==> config.mk <==
export PLATFORM = ihp-sg13g2
export DESIGN_NAME = pwm_ccr_out
export DESIGN_NICKNAME = d
export VERILOG_FILES = /design/src/rtl/pwm_ccr_out.sv
export SDC_FILE = /design/constraint.sdc
export NUM_CORES = 1
export LEC_CHECK = 0
export ABC_CLOCK_PERIOD_IN_PS = 2000
export BUFFER_PORTS_ARGS = -buffer_cell sg13g2_buf_2
export CORE_AREA = 20 20 95 98
export DETAILED_ROUTE_END_ITERATION = 10
export DIE_AREA = 0 0 115 118
export PLACE_DENSITY = 0.69
export SLEW_MARGIN = 40
export SYNTH_ARGS = -nofsm -noshare
export SYNTH_HDL_FRONTEND = slang
export SYNTH_SLANG_ARGS = --single-unit
==> constraint.sdc <==
create_clock -name CLK -period 2 [get_ports CLK]
set_clock_uncertainty 0.2 [all_clocks]
set_input_delay 0.4 -clock CLK [delete_from_list [all_inputs] [get_ports CLK]]
set_output_delay 0.4 -clock CLK [all_outputs]
set_load 0.02 [all_outputs]
==> src/rtl/pwm_ccr_out.sv <==
`default_nettype none
// ============================================================================
// Module      : pwm_ccr_out
// Description : Shadowed compare register and H-bridge PWM leg driver.
//               Requested duty/direction are captured in a shadow register
//               and applied at period boundaries (E). A direction reversal
//               inserts DEAD_PERIODS full periods with both legs low.
//               Optional macro RAMP_EN: limits the change of CCR to
//               RAMP_STEP per boundary.
// Revision    : 1.0 - initial release
// ============================================================================
module pwm_ccr_out #(
  parameter int DEAD_PERIODS = 2,
  parameter int RAMP_STEP    = 8
) (
  input  logic       CLK,
  input  logic       RST,
  input  logic [6:0] TCR,
  input  logic       E,
  input  logic [6:0] DUTY,
  input  logic       DIR,
  input  logic       LOAD,
  output logic       PWM_A,
  output logic       PWM_B,
  output logic [6:0] CCR,
  output logic [1:0] STATE,
  output logic       BUSY
);

  typedef enum logic [1:0] {
    S_IDLE  = 2'b00,
    S_RUN   = 2'b01,
    S_BRAKE = 2'b10
  } state_t;

  // Counter preload: brake entered at boundary k exits at k+DEAD_PERIODS.
  localparam logic [3:0] c_dead_init = 4'(DEAD_PERIODS - 1);

  // Reject out-of-range parameters at elaboration.
  if (DEAD_PERIODS < 1 || DEAD_PERIODS > 15) begin : g_bad_dead_periods
    $error("pwm_ccr_out: DEAD_PERIODS must be 1..15");
  end
  if (RAMP_STEP < 1 || RAMP_STEP > 127) begin : g_bad_ramp_step
    $error("pwm_ccr_out: RAMP_STEP must be 1..127");
  end

  state_t     r_state;
  logic [6:0] r_ccr;
  logic       r_dir_act;
  logic [6:0] r_duty_sh;
  logic       r_dir_sh;
  logic       r_pend;
  logic [3:0] r_dead;
  logic       r_pwm_a;
  logic       r_pwm_b;

  state_t     w_state_nxt;
  logic [6:0] w_ccr_nxt;
  logic       w_dir_nxt;
  logic       w_pend_nxt;
  logic [3:0] w_dead_nxt;
  logic       w_apply;
  logic [6:0] w_step_ccr;
  logic       w_on;

`ifdef RAMP_EN
  localparam logic [6:0] c_ramp_step = 7'(RAMP_STEP);

  // Move the current value toward the target by at most c_ramp_step.
  function automatic logic [6:0] approach(input logic [6:0] cur, input logic [6:0] tgt);
    if (tgt > cur) begin
      return ((tgt - cur) > c_ramp_step) ? (cur + c_ramp_step) : tgt;
    end else begin
      return ((cur - tgt) > c_ramp_step) ? (cur - c_ramp_step) : tgt;
    end
  endfunction
`endif

  // Boundary decisions: apply shadow, enter brake, or count down the brake.
  always_comb begin
    w_state_nxt = r_state;
    w_ccr_nxt   = r_ccr;
    w_dir_nxt   = r_dir_act;
    w_pend_nxt  = r_pend;
    w_dead_nxt  = r_dead;
    w_apply     = 1'b0;
`ifdef RAMP_EN
    w_step_ccr  = approach(r_ccr, r_duty_sh);
`else
    w_step_ccr  = r_duty_sh;
`endif

    if (E && r_pend) begin
      case (r_state)
        S_IDLE: w_apply = 1'b1;
        S_RUN: begin
          if (r_dir_sh == r_dir_act) begin
            w_apply = 1'b1;
          end else begin
            // Reversal: drop both legs and hold for the dead interval.
            w_ccr_nxt   = 7'd0;
            w_state_nxt = S_BRAKE;
            w_dead_nxt  = c_dead_init;
          end
        end
        S_BRAKE: begin
          if (r_dead != 4'd0) begin
            w_dead_nxt = r_dead - 4'd1;
          end else begin
            w_apply = 1'b1;
          end
        end
        default: w_state_nxt = S_IDLE;
      endcase
    end

    // CCR is 0 throughout BRAKE, so a ramp after brake starts from 0.
    if (w_apply) begin
      w_ccr_nxt   = w_step_ccr;
      w_dir_nxt   = r_dir_sh;
      w_state_nxt = (w_step_ccr != 7'd0) ? S_RUN : S_IDLE;
      w_pend_nxt  = (w_step_ccr != r_duty_sh);
    end
  end

  // Compare uses the post-update CCR so the new duty covers TCR==0.
  always_comb begin
    w_on = (TCR < w_ccr_nxt) && (w_state_nxt == S_RUN);
  end

  // State, compare register, shadow capture and registered leg outputs.
  always_ff @(posedge CLK) begin
    if (RST) begin
      r_state   <= S_IDLE;
      r_ccr     <= 7'd0;
      r_dir_act <= 1'b0;
      r_duty_sh <= 7'd0;
      r_dir_sh  <= 1'b0;
      r_pend    <= 1'b0;
      r_dead    <= 4'd0;
      r_pwm_a   <= 1'b0;
      r_pwm_b   <= 1'b0;
    end else begin
      r_state   <= w_state_nxt;
      r_ccr     <= w_ccr_nxt;
      r_dir_act <= w_dir_nxt;
      r_dead    <= w_dead_nxt;
      r_pwm_a   <= w_on & ~w_dir_nxt;
      r_pwm_b   <= w_on & w_dir_nxt;
      // A LOAD coincident with a boundary is captured after the boundary
      // has consumed the previous shadow, and leaves a new request pending.
      if (LOAD) begin
        r_duty_sh <= DUTY;
        r_dir_sh  <= DIR;
        r_pend    <= 1'b1;
      end else begin
        r_pend    <= w_pend_nxt;
      end
    end
  end

  assign PWM_A = r_pwm_a;
  assign PWM_B = r_pwm_b;
  assign CCR   = r_ccr;
  assign STATE = r_state;
  assign BUSY  = r_pend || (r_state == S_BRAKE);

endmodule
`default_nettype wire

Word level (Yosys, flattened, before mapping):

Index checks and enable logic that the tools add are counted.

* bits in registers: 25
* bits in latches: 0
* RAM bits: 0
* memory bits (read-only): 0
* input bits: 19
* output and inout port bits: 12
* word-level logic and storage cells: 49
* memories: 0

* add/subtract/negate cells: 1
* $mul: 0
* div/mod/pow operators: 0
* magnitude comparators: 1
* eq/ne operators: 6
* shift operators: 0
* multiplexer cells: 19
* bitwise logic cells: 3
* reductions and logical operators: 10

Operators by type and width (count)
* $mux W7: 4
* $mux W4: 2
* $pmux W4 S2: 1
* $lt A7 B7 Y1: 1
* $mux W1: 7
* $reduce_bool A7 Y1: 1
* $mux W2: 3
* $eq A2 B1 Y1 const B: 2
* $ne A2 B2 Y1 const B: 2
* $pmux W2 S2: 1
* $reduce_and A4 Y1: 1
* $reduce_bool A2 Y1: 2
* $reduce_bool A4 Y1: 1
* $sub A4 B1 Y4 const B: 1
* $pmux W1 S3: 1
* $and A1 B1 Y1: 2
* $eq A2 B2 Y1 const B: 1
* $logic_and A1 B1 Y1: 2
* $logic_not A2 Y1: 1
* $reduce_or A2 Y1: 1
* $eq A1 B1 Y1: 1
* $logic_or A1 B1 Y1: 1
* $not A1 Y1: 1

Depth between registers and ports, before layout:

Gate-level depths: netlist (run 1).

* depth after elaboration: 8
* mapped depth: 10

Worst setup path before layout (run 1):

No wires, ideal clock.

* path kind: in2reg
* start: input E
* end: register r_pwm_b (netlist: PWM_B)
* arrival time: 1.602 ns
* required time: 1.678 ns
* slack: 0.076 ns
* stages on the path: 10
* path through: and2_1 buf_1 nand3_1 buf_4 a221oi_1 a22oi_1 a221oi_1 a21oi_1 nor4_2 nor2_1

* cells in the longest elaborated chain, start to end: 6
* elaborated cells between the ends (all ways): 11

Ends and longest elaborated chain
* start, declared: line 19 `input logic E,`
* $logic_and A1 B1 Y1 (*): line 93 `if (E && r_pend) begin`
* $mux W7 (tied with other cells): line 93
* $mux W7 / $mux W2 (equally long branches): line 118 `if (w_apply) begin`
* $lt A7 B7 Y1 / $eq A2 B1 Y1 (equally long branches): line 128 `w_on = (TCR < w_ccr_nxt) && (w_state_nxt == S_RUN);`
* $logic_and A1 B1 Y1: line 128
* $and A1 B1 Y1 (*): line 149 `r_pwm_b <= w_on & w_dir_nxt;`
* end signal, assigned: line 149
* end, declared: line 55 `logic r_pwm_b;`

Every way passes the cells marked *; elsewhere a longest branch is shown, timed or not.
A chain may end at the register's enable or synchronous reset.

Worst setup path after layout (run 1):

* start: register r_dead[0]
* end: register r_pwm_a (netlist: PWM_A)

* cells in the longest elaborated chain, start to end: 8
* elaborated cells between the ends (all ways): 12

Ends and longest elaborated chain
* start, declared: line 53 `logic [3:0] r_dead;`
* start signal, assigned: line 147 `r_dead <= w_dead_nxt;`
* $reduce_bool A4 Y1 (*): line 107 `if (r_dead != 4'd0) begin`
* $mux W1 (*): line 107
* $pmux W1 S3 (*): line 94 `case (r_state)`
* $mux W1 (*): line 93
* $mux W7 / $mux W2 (equally long branches): line 118
* $lt A7 B7 Y1 / $eq A2 B1 Y1 (equally long branches): line 128
* $logic_and A1 B1 Y1: line 128
* $and A1 B1 Y1 (*): line 148 `r_pwm_a <= w_on & ~w_dir_nxt;`
* end signal, assigned: line 148
* end, declared: line 54 `logic r_pwm_a;`

Marks and branches as above.

==> results of run 1 <==
==> cell usage in the layout (no fill, tap or decap), drive strengths merged <==
cell type	n
or2	2
a22oi	4
nor2	20
o21ai	11
and3	1
nand4	2
nand3b	2
nor3	5
nand2b	10
or3	1
a21o	1
buf	47
and2	5
nor4	5
inv	9
tiehi	25
mux2	1
nand2	14
and4	1
a21oi	25
nand3	12
dfrbpq	25
xor2	1
a221oi	4
==> metrics by stage <==
step | power [mW] | instance area [µm²] | utilization, % | setup WS, ps
floorplan | 0.7585 | 2702 | - | 75.70
global placement | 0.7895 | 3003 | 56.20 | 81.09
detailed placement | 0.7915 | 3003 | 56.20 | 71.98
CTS | 0.9942 | 3092 | 57.86 | 151.0
global route | 1.025 | 3092 | 57.86 | 1.358
finish | 0.9887 | 3092 | 57.86 | 128.5
==> flip-flops by register name (all words and copies together), names as in the netlist <==
name / flops
PWM_B: 1
STATE: 2
r_dir_sh: 1
PWM_A: 1
r_dead: 4
r_duty_sh: 7
r_dir_act: 1
r_pend: 1
CCR: 7
==> power breakdown <==
part / total [mW] / switching, mW / internal, mW
Combinational: 0.0829 / 0.0494 / 0.0334
Clock: 0.205 / 0.108 / 0.0969
Sequential: 0.701 / 0.00803 / 0.693
Total: 0.989 / 0.166 / 0.823
==> worst max-delay path by stage <==
stage,start,end,slack (ps),depth (start not counted)
after detailed placement,E,PWM_B,70,9
final,r_dead[0],PWM_A,130,8
after global placement,E,PWM_A,80,9
after CTS,r_dead[0],PWM_A,150,8
after global routing,r_dead[0],PWM_B,1,8
after floorplan,E,PWM_B,80,10
==> cells by family (layout without fill, tap and decap cells) <==
kind of cell	Yosys count	count (layout)	synth area share, %
buffers and inverters	13	56	3.590
and+or+nand+nor	80	80	28.86
xor gates and xnor gates	1	1	0.5743
muxes	1	1	0.7897
AOI/OAI and AO/OA	45	45	17.44
other	1	25	0.2872
DFF	25	25	48.46
==> layer usage <==
layer	global-route usage (%)	share of wire, %	vias up
Metal1	-	-	715
Metal2	12.36	52	564
Metal3	8.645	45	35
Metal4	0.06887	2.8	0
Metal5	0	0	-
==> final cells by class <==
class / count / area, µm²
clock inverters: 3 / 16.33
fillers: 304 / 2252
flip-flops and latches: 25 / 1225
clock buffers: 5 / 72.58
tie cells: 25 / 181.4
inverters: 6 / 32.66
repair buffers: 42 / 359.3
multi-input cells: 127 / 1205
==> cell usage after synthesis, types with 2 or more instances <==
library cell and instances:
nand3_1 12, a221oi_1 4, and2_1 5, nand3b_1 2, buf_1 6, inv_1 6
or2_1 2, o21ai_1 11, nand4_1 2, dfrbpq_1 25, nor2_1 20, a21oi_1 25
nor3_1 5, nor4_2 3, nand2_1 14, a22oi_1 4, nor4_1 2, nand2b_1 10
==> worst max-delay path, stage by stage, from the launching register on <==
cell and delay [ps]:
dfrbpq_1 230, or3_1 200, nor4_2 350, o21ai_1 180
a221oi_1 200, nand4_1 150, a21oi_1 110, nor4_2 70
nor2_1 60
==> impl_results.md, run 1 <==
* Max rail drop VDD at 2.640 mV
* Fmax at 534.3 MHz
* Detail Route Antenna Nets at 0
* Largest net degree at the start of global routing at 9
* Drt first pass iters at 4
* Vias per cell at 5.639
* Die ar. at 13570 µm²
* Worst Hold Depth at 2
* Root Buffer: buf_4
* Max-fanout violation count at 0
* Die Height at 118 µm
* CTS buffer count at 5
* Gate Count Post-Synth at 166
* Pwr Density at 319.8 nW/µm²
* Via Count at 1314
* Post-CTS Setup Bufs at 0
* Cell Rows at 19
* Slew @ Worst Pin at 394.5 ps
* Core Region at 5343 µm²
* Inst Count DP at 225
* Unrepaired setup endpoints after global routing: false
* Synth Flop Type: dfrbpq_1
* Total track usage at 5.184%
* H-Tree Depth at 2
* Routed wl Metal3 at 2.173 mm
* Distinct cells, synth at 26
* Flop2flop setup slack at 130 ps
* CTS resizes at 0
* Final #Nets at 251
* HP Class: reg -> reg
* DRT iter0 DRCs at 106
* Yosys warns at 1
* R2R depth at 8
* Reg2reg end: PWM_A
* Startpoint types: flop
* TritonCTS clock tree: built
* Post-DP HPWL at 3.951 mm
* Worst r2r src: r_dead[0]
* Post-route DRC at 0
* Hold endpoint: r_dead[3]
* Count of final hold-check violations at 0
* I/O pin total at 31
* DR WL/cell at 20.65 µm
* Crit path capture type: flop
* Total grt overflow at 0
* Max Slew Vio Count at 0
* Worst slew margin at 84.27%
* DIE WIDTH at 115 µm
* Ant diodes at 0
* Avg Cell Area, Syn at 15.23 µm²
* Setup TNS at 0 ps
* Clock Tree Buf Depth at 2
* Register area share after synthesis at 48.46%
* Final setup violation count at 0
* WL Metal2 at 2.501 mm
* Finished Layout Cells at 233
* Area growth, synth to finish at 22.33%
* Critical path class: reg -> reg
* Buffers on Ports at 30
* Initial core utilization at 47.30%
* Hold path startpoint: r_dead[3]
* Status: finished, final reports clean
* CTS Sinks at 25
* Final wirelength at 4.812 mm
* Crit Path Max Fanout at 8
* Skew-Pair Late Insertion Delay at 200 ps
* Hold_buf cts at 0
* Initial antenna violation count at 0
* Synth top area share at 48.46%
* Seq cells post-synth at 25
* Tap Cells at 0
* Synth area leader: dfrbpq_1
* Netlist Area Pre-Place at 2527 µm²
* Reg clk slew, reported paths at 50 ps
* First-pass GRT wire length at 7.790 mm
* Routed wl Metal4 at 137 µm
* Leak pwr at 152.4 nW
* Period utilisation layout at 93.58%
* Share of layout cells above drive strength 1 at 16.74%
* Final period demand of the worst path at 1872 ps
* Synth top area cells: dfrbpq_1 48%, a21oi_1 9.0%, nor2_1 5.7%
* Worst path arrival time at 1740 ps
* Vias in the first global route at 1322
* Max cap viols at 0
* Required @ worst endpoint at 1870 ps
* RD Place Congestion at 0.4767
* Hold_ws at 122.8 ps
Note: power is estimated with default switching activity, not from simulation.
==> inputs of run 2 (changes only) <==
--- a/config.mk
+++ b/config.mk
@@ -8,6 +8,7 @@
 export ABC_CLOCK_PERIOD_IN_PS = 2000
 export BUFFER_PORTS_ARGS = -buffer_cell sg13g2_buf_2
 export CORE_AREA = 20 20 95 98
+export CTS_BUF_LIST = sg13g2_buf_16
 export DETAILED_ROUTE_END_ITERATION = 10
 export DIE_AREA = 0 0 115 118
 export PLACE_DENSITY = 0.69
==> run 2 against run 1 <==
Effect of this change: die area unchanged; register-to-register slack about the same; via count decreased by 0.23%; worst setup slack improved by 9.4 ps; critical path type unchanged; hold slack got worse by 7.2 ps; non-clock buffer count unchanged; cell count unchanged; power increased by 32%; sequential share of layout area decreased by 1.9 points; critical path depth unchanged; wire length decreased by 0.67%; global-route usage decreased by 0.054 points.
==> impl_results.md, run 2 (synthesis gave the netlist of run 1 again) <==
* Skew-Pair Late Insertion Delay at 130 ps (-70 ps)
* Finished Layout Cells at 233 (unchanged)
* Initial antenna violation count at 0 (unchanged)
* Multi-input logic area at 1205 µm² (unchanged)
* Status: finished, final reports clean
* Reg clk slew, reported paths at 20 ps (-30 ps)
* Startpoint types: flop
* Total grt overflow at 0 (unchanged)
* Max rail drop VDD at 6.259 mV (+140%)
* Core Region at 5343 µm² (unchanged)
* Inst Count DP at 225 (unchanged)
* Post-CTS Setup Bufs at 0 (unchanged)
* Crit path capture type: flop
* Post-route DRC at 0 (unchanged)
* Vias per cell at 5.627 (-0.23%)
* DRT iter0 DRCs at 113 (+6.6%)
* Clock Tree Buf Depth at 2 (unchanged)
* Die Height at 118 µm (unchanged)
* Most frequent cells in the layout: 30 x buf_2, 25 x dfrbpq_1, 25 x tiehi, 25 x a21oi_1, 20 x nor2_1
* Tap Cells at 0 (unchanged)
* Max Slew Vio Count at 0 (unchanged)
* Cell Rows at 19 (unchanged)
* Final period demand of the worst path at 1862 ps (-9.414 ps)
* Max cap viols at 0 (unchanged)
* Seq pwr share at 54.2% (-17 points)
* Initial core utilization at 47.30% (unchanged)
* Area growth, synth to finish at 28.43%
* First-pass GRT wire length at 7.790 mm (unchanged)
* TritonCTS clock tree: built
* Die ar. at 13570 µm² (unchanged)
* Worst slew margin at 84.28% (about the same)
* Post-DP HPWL at 3.951 mm (unchanged)
* Pwr Density at 400.6 nW/µm² (+25%)
* Sw Ratio at 15.49% (-1.3 points)
* RD Place Congestion at 0.4767 (unchanged)
* Leak pwr at 147.4 nW (-3.3%)
* Detail Route Antenna Nets at 0 (unchanged)
* HP Class: reg -> reg
* CTS Sinks at 25 (unchanged)
* Unrepaired setup endpoints after global routing: false
* Crit-path cells: or3_1 > nor4_2 > o21ai_1 > a221oi_1 > nand4_1 > a21oi_1 > nor4_2 > nor2_1
* Combinational share of power at 6.3% (-2.1 points)
* Clock power share at 39.5% (+19 points)
* Max stage delay on crit path at 350 ps (about the same)
* FF+latch area at 1225 µm² (unchanged)
* Power consumption at 1.300 mW (+32%)
* WP buf/inv at 0 (unchanged)
* CTS resizes at 0 (unchanged)
* Final setup violation count at 0 (unchanged)
* Critical path class: reg -> reg
* Psw at 0.2014 mW (+22%)
* DIE WIDTH at 115 µm (unchanged)
* Count of final hold-check violations at 0 (unchanged)
* Max-fanout violation count at 0 (unchanged)
* I/O pin total at 31 (unchanged)
* Total track usage at 5.131% (-0.054 points)
* CTS buffer count at 5 (unchanged)
* H-Tree Depth at 2 (unchanged)
* Final #Nets at 251 (unchanged)
* Post-layout util at 60.75% (+2.9 points)
* Fmax at 537.0 MHz (+0.51%)
* Hold_ws at 115.6 ps (-7.177 ps)
* DR WL/cell at 20.52 µm (-0.67%)
* Most common cell after layout, fill and taps aside: buf_2
* Vias in the first global route at 1321 (-0.076%)
* Hold_buf cts at 0 (unchanged)
* Buffers on Ports at 30 (unchanged)
* Drt first pass iters at 4 (unchanged)
* Via Count at 1311 (-0.23%)
* Worst path slowest cell: nor4_2
* Layout fillers at 293 (-3.6%)
* Period utilisation layout at 93.10% (-0.47 points)
* Required @ worst endpoint at 1810 ps (-60 ps)
* Internal at 1.099 mW (+34%)
* Cell mode on critical path: nor4_2
* Root Buffer: buf_16
* Crit Path Max Fanout at 8 (unchanged)
* Worst path arrival time at 1670 ps (-70 ps)
* Ant diodes at 0 (unchanged)
* Setup TNS at 0 ps (unchanged)
* Slew @ Worst Pin at 394.2 ps (-0.2499 ps)
* Family with the most delay on the worst path: simple AND/OR/NAND/NOR gates
* Largest net degree at the start of global routing at 9 (unchanged)
* Final wirelength at 4.780 mm (-0.67%)
* Share of layout cells above drive strength 1 at 16.74% (unchanged)
==> run 2: changes by cell type in the layout (fill, tap and decap cells not counted) <==
cell and delta:
buf_4 -5, buf_16 +5
==> run 2: worst min-delay path, cell delays in order (launching register included) <==
cell and delay (ps):
dfrbpq_1 200, inv_1 40, nor3_1 40
==> run 2: path summary, 6_finish.rpt <==
path	end	cells after the start	slack, ps	startpoint
setup / recovery	PWM_A	8	140	r_dead[0]
hold / removal	r_dead[3]	2	120	r_dead[3]
setup reg to reg	PWM_A	8	140	r_dead[0]
hold reg to reg	r_dead[3]	2	120	r_dead[3]
==> run 2: final cells by class <==
cell class | instances | share of cell area [%]
Sequential cell | 25 | 37.73
Multi-Input combinational cell | 127 | 37.12
Tie cell | 25 | 5.590
Timing Repair Buffer | 42 | 11.07
Clock buffer | 5 | 6.987
Inverter | 6 | 1.006
Clock inverter | 3 | 0.5031
==> run 2: per-layer routing <==
metal | global-route usage, % | wire [µm] | part of all wire (%) | up-vias
Metal2 | 12.74 | 2483 | 52 | 563
Metal3 | 8.205 | 2147 | 45 | 32
Metal1 | - | - | - | 716
Metal4 | 0 | 149 | 3.1 | 0
Metal5 | 0 | 0 | 0 | -
==> run 2: power groups by stage <==
stage	Clock (mW)	Sequential [mW]	Combinational, mW
2_1_floorplan	0	0.710	0.0485
3_5_place_dp	0	0.710	0.0817
4_1_cts	0.523	0.705	0.0820
6_report	0.513	0.705	0.0823
5_1_grt	0.543	0.706	0.0927
3_3_place_gp	0	0.709	0.0801
==> run 2: metrics by stage <==
step	instance area, µm²	setup WS (ps)
after floorplan	2702	75.70
after global placement	3003	81.09
after detailed placement	3003	71.98
after CTS	3246	159.0
after global routing	3246	10.07
final	3246	137.9
==> inputs of run 3 (changes only) <==
--- a/config.mk
+++ b/config.mk
@@ -12,6 +12,7 @@
 export DETAILED_ROUTE_END_ITERATION = 10
 export DIE_AREA = 0 0 115 118
 export PLACE_DENSITY = 0.69
+export SETUP_SLACK_MARGIN = 0.15
 export SLEW_MARGIN = 40
 export SYNTH_ARGS = -nofsm -noshare
 export SYNTH_HDL_FRONTEND = slang
==> run 3 against run 2 <==
Effect of this change: hold slack lost 1.9 ps; largest power group unchanged; count of clock-buffer cells in the layout is the same; maximum frequency is 5.8% higher; worst setup slack better by 100 ps; flip-flop and latch count stayed put; register-to-register slack better by 130 ps; critical path type is now in -> reg; largest cell class unchanged; via count increased by 4.0%; critical path depth grew 2; power increased by 0.82%; utilization is 1.5 points higher; global-route usage is essentially flat.
==> impl_results.md, run 3 (synthesis gave the netlist of run 1 again) <==
* Leak pwr at 141.4 nW (-4.1%)
* Drt first pass iters at 5 (+1)
* Slew @ Worst Pin at 304.9 ps (-89.38 ps)
* Reg clk slew, reported paths at 20 ps (about the same)
* Max-fanout violation count at 0 (unchanged)
* Reg2reg end: PWM_B
* Final wirelength at 4.958 mm (+3.7%)
* Die ar. at 13570 µm² (unchanged)
* CTS buffer count at 5 (unchanged)
* Worst Hold Depth at 2 (unchanged)
* I/O pin total at 31 (unchanged)
* HP Class: reg -> reg
* Detail Route Antenna Nets at 0 (unchanged)
* Vias in the first global route at 1301 (-1.5%)
* Required @ worst endpoint at 1810 ps (about the same)
* TritonCTS clock tree: built
* Buffers on Ports at 30 (unchanged)
* Hold endpoint: r_dead[3]
* Setup TNS at 0 ps (unchanged)
* Final #Nets at 254 (+1.2%)
* Root Buffer: buf_16
* Power consumption at 1.311 mW (+0.82%)
* Largest net degree at the start of global routing at 9 (unchanged)
* Initial core utilization at 47.30% (unchanged)
* Most common cell after layout, fill and taps aside: buf_2
* Setup ws final at 239.2 ps (+101.3 ps)
* Core Region at 5343 µm² (unchanged)
* R2R depth at 8 (unchanged)
* Initial antenna violation count at 0 (unchanged)
* Crit path capture type: flop
* Flop2flop setup slack at 270 ps (+130 ps)
* DRT iter0 DRCs at 115 (+1.8%)
* First-pass GRT wire length at 7.696 mm (-1.2%)
* Most frequent cells in the layout: 29 x buf_2, 25 x tiehi, 25 x a21oi_1
* Crit Path Max Fanout at 7 (-1)
* Unrepaired setup endpoints after global routing: true
* Die Height at 118 µm (unchanged)
* Post-route DRC at 0 (unchanged)
* Final setup violation count at 0 (unchanged)
* Final period demand of the worst path at 1761 ps (-101.3 ps)
* FF+latch area at 1227 µm² (+0.15%)
* RD Place Congestion at 0.4810 (+0.90%)
* DR WL/cell at 21.01 µm (+2.4%)
* Pwr Density at 394.4 nW/µm² (-1.6%)
* Ant diodes at 0 (unchanged)
* Max Slew Vio Count at 0 (unchanged)
* Via Count at 1364 (+4.0%)
* Max rail drop VDD at 1.561 mV (-75%)
* Share of layout cells above drive strength 1 at 17.80% (+1.1 points)
* Hold_ws at 113.7 ps (-1.899 ps)
* Worst path arrival time at 1580 ps (-90 ps)
* Critical path class: in -> reg
* Vias per cell at 5.780 (+2.7%)
* DIE WIDTH at 115 µm (unchanged)
* Dpl ws at 63.98 ps (-8.002 ps)
* Tap Cells at 0 (unchanged)
* H-Tree Depth at 2 (unchanged)
* Count of final hold-check violations at 0 (unchanged)
* Max cap viols at 0 (unchanged)
* Fmax at 567.9 MHz (+5.8%)
* Hold path startpoint: r_dead[3]
* Total grt overflow at 0 (unchanged)
* Worst slew margin at 87.84% (+3.6 points)
* Area growth, synth to finish at 31.51%
* Cell Rows at 19 (unchanged)
* Startpoint types: input port
* Multi-input logic area at 1207 µm² (+0.15%)
* Clock Tree Buf Depth at 2 (unchanged)
* Period utilisation layout at 88.04% (-5.1 points)
* Status: finished, final reports clean
* Worst r2r src: r_dir_sh
* Skew-Pair Late Insertion Delay at 140 ps (about the same)
* Layout fillers at 299 (+2.0%)
* Post-DP HPWL at 3.952 mm (about the same)
* Total track usage at 5.123% (-0.0077 points)
* CTS Sinks at 25 (unchanged)
==> run 3: changes by cell type in the layout (fill, tap and decap cells not counted), sizes merged <==
cell | before | now
buf | 47 | 50
==> run 3: layer usage <==
| layer | track usage [%] | wire length [µm] |
|---|---|---|
| Metal5 | 0 | 0 |
| Metal3 | 8.012 | 2210 |
| Metal2 | 12.95 | 2576 |
| Metal4 | 0 | 171 |
==> run 3: area by class of cell <==
cell class	instances	share of cell area, %
inverters	6	0.9825
tie cells	25	5.459
clock inverters	3	0.4913
repair buffers	45	13.05
multi-input cells	127	36.30
flip-flops and latches	25	36.90
clock buffers	5	6.823
==> run 3: what timing repair did <==
action / 4_1_cts / 5_1_grt
resized for setup: 0 / 4
setup buffers: 0 / 4
hold buffers: 0 / 0
setup endpoints to repair: 0 / 2
==> run 3: per-stage QoR <==
step	std cells	area, µm²	utilization (%)
3_3_place_gp	224	2996	56.06
5_1_grt	236	3324	62.21
6_report	236	3324	62.21
3_5_place_dp	224	2996	56.06
2_1_floorplan	190	2703	-
4_1_cts	232	3239	60.61
==> run 3: power by group <==
part           switching, mW  total (mW)  internal, mW
registers            0.00803       0.705         0.697
clock network          0.147       0.516         0.368
logic                 0.0506      0.0900        0.0393
total                  0.206        1.31          1.10
==> run 3: worst max path at each step <==
stage                   start    end  slack [ps]  cells past startpoint
global placement            E  PWM_B         110                     10
global route                E  PWM_B         110                      9
finish                      E  PWM_A         240                     10
CTS                 r_dead[0]  PWM_A         200                      8
floorplan                   E  PWM_B         150                     10
detailed placement          E  PWM_B          60                     10
==> run 3: worst max-delay path, cell delays in order <==
cell and delay (ps):
buf_16 50, nand3b_1 120, a21oi_1 290, o21ai_1 130, a22oi_1 140, buf_1 100, a22oi_1 90, a21oi_1 130
nor4_2 60, nor2_1 50
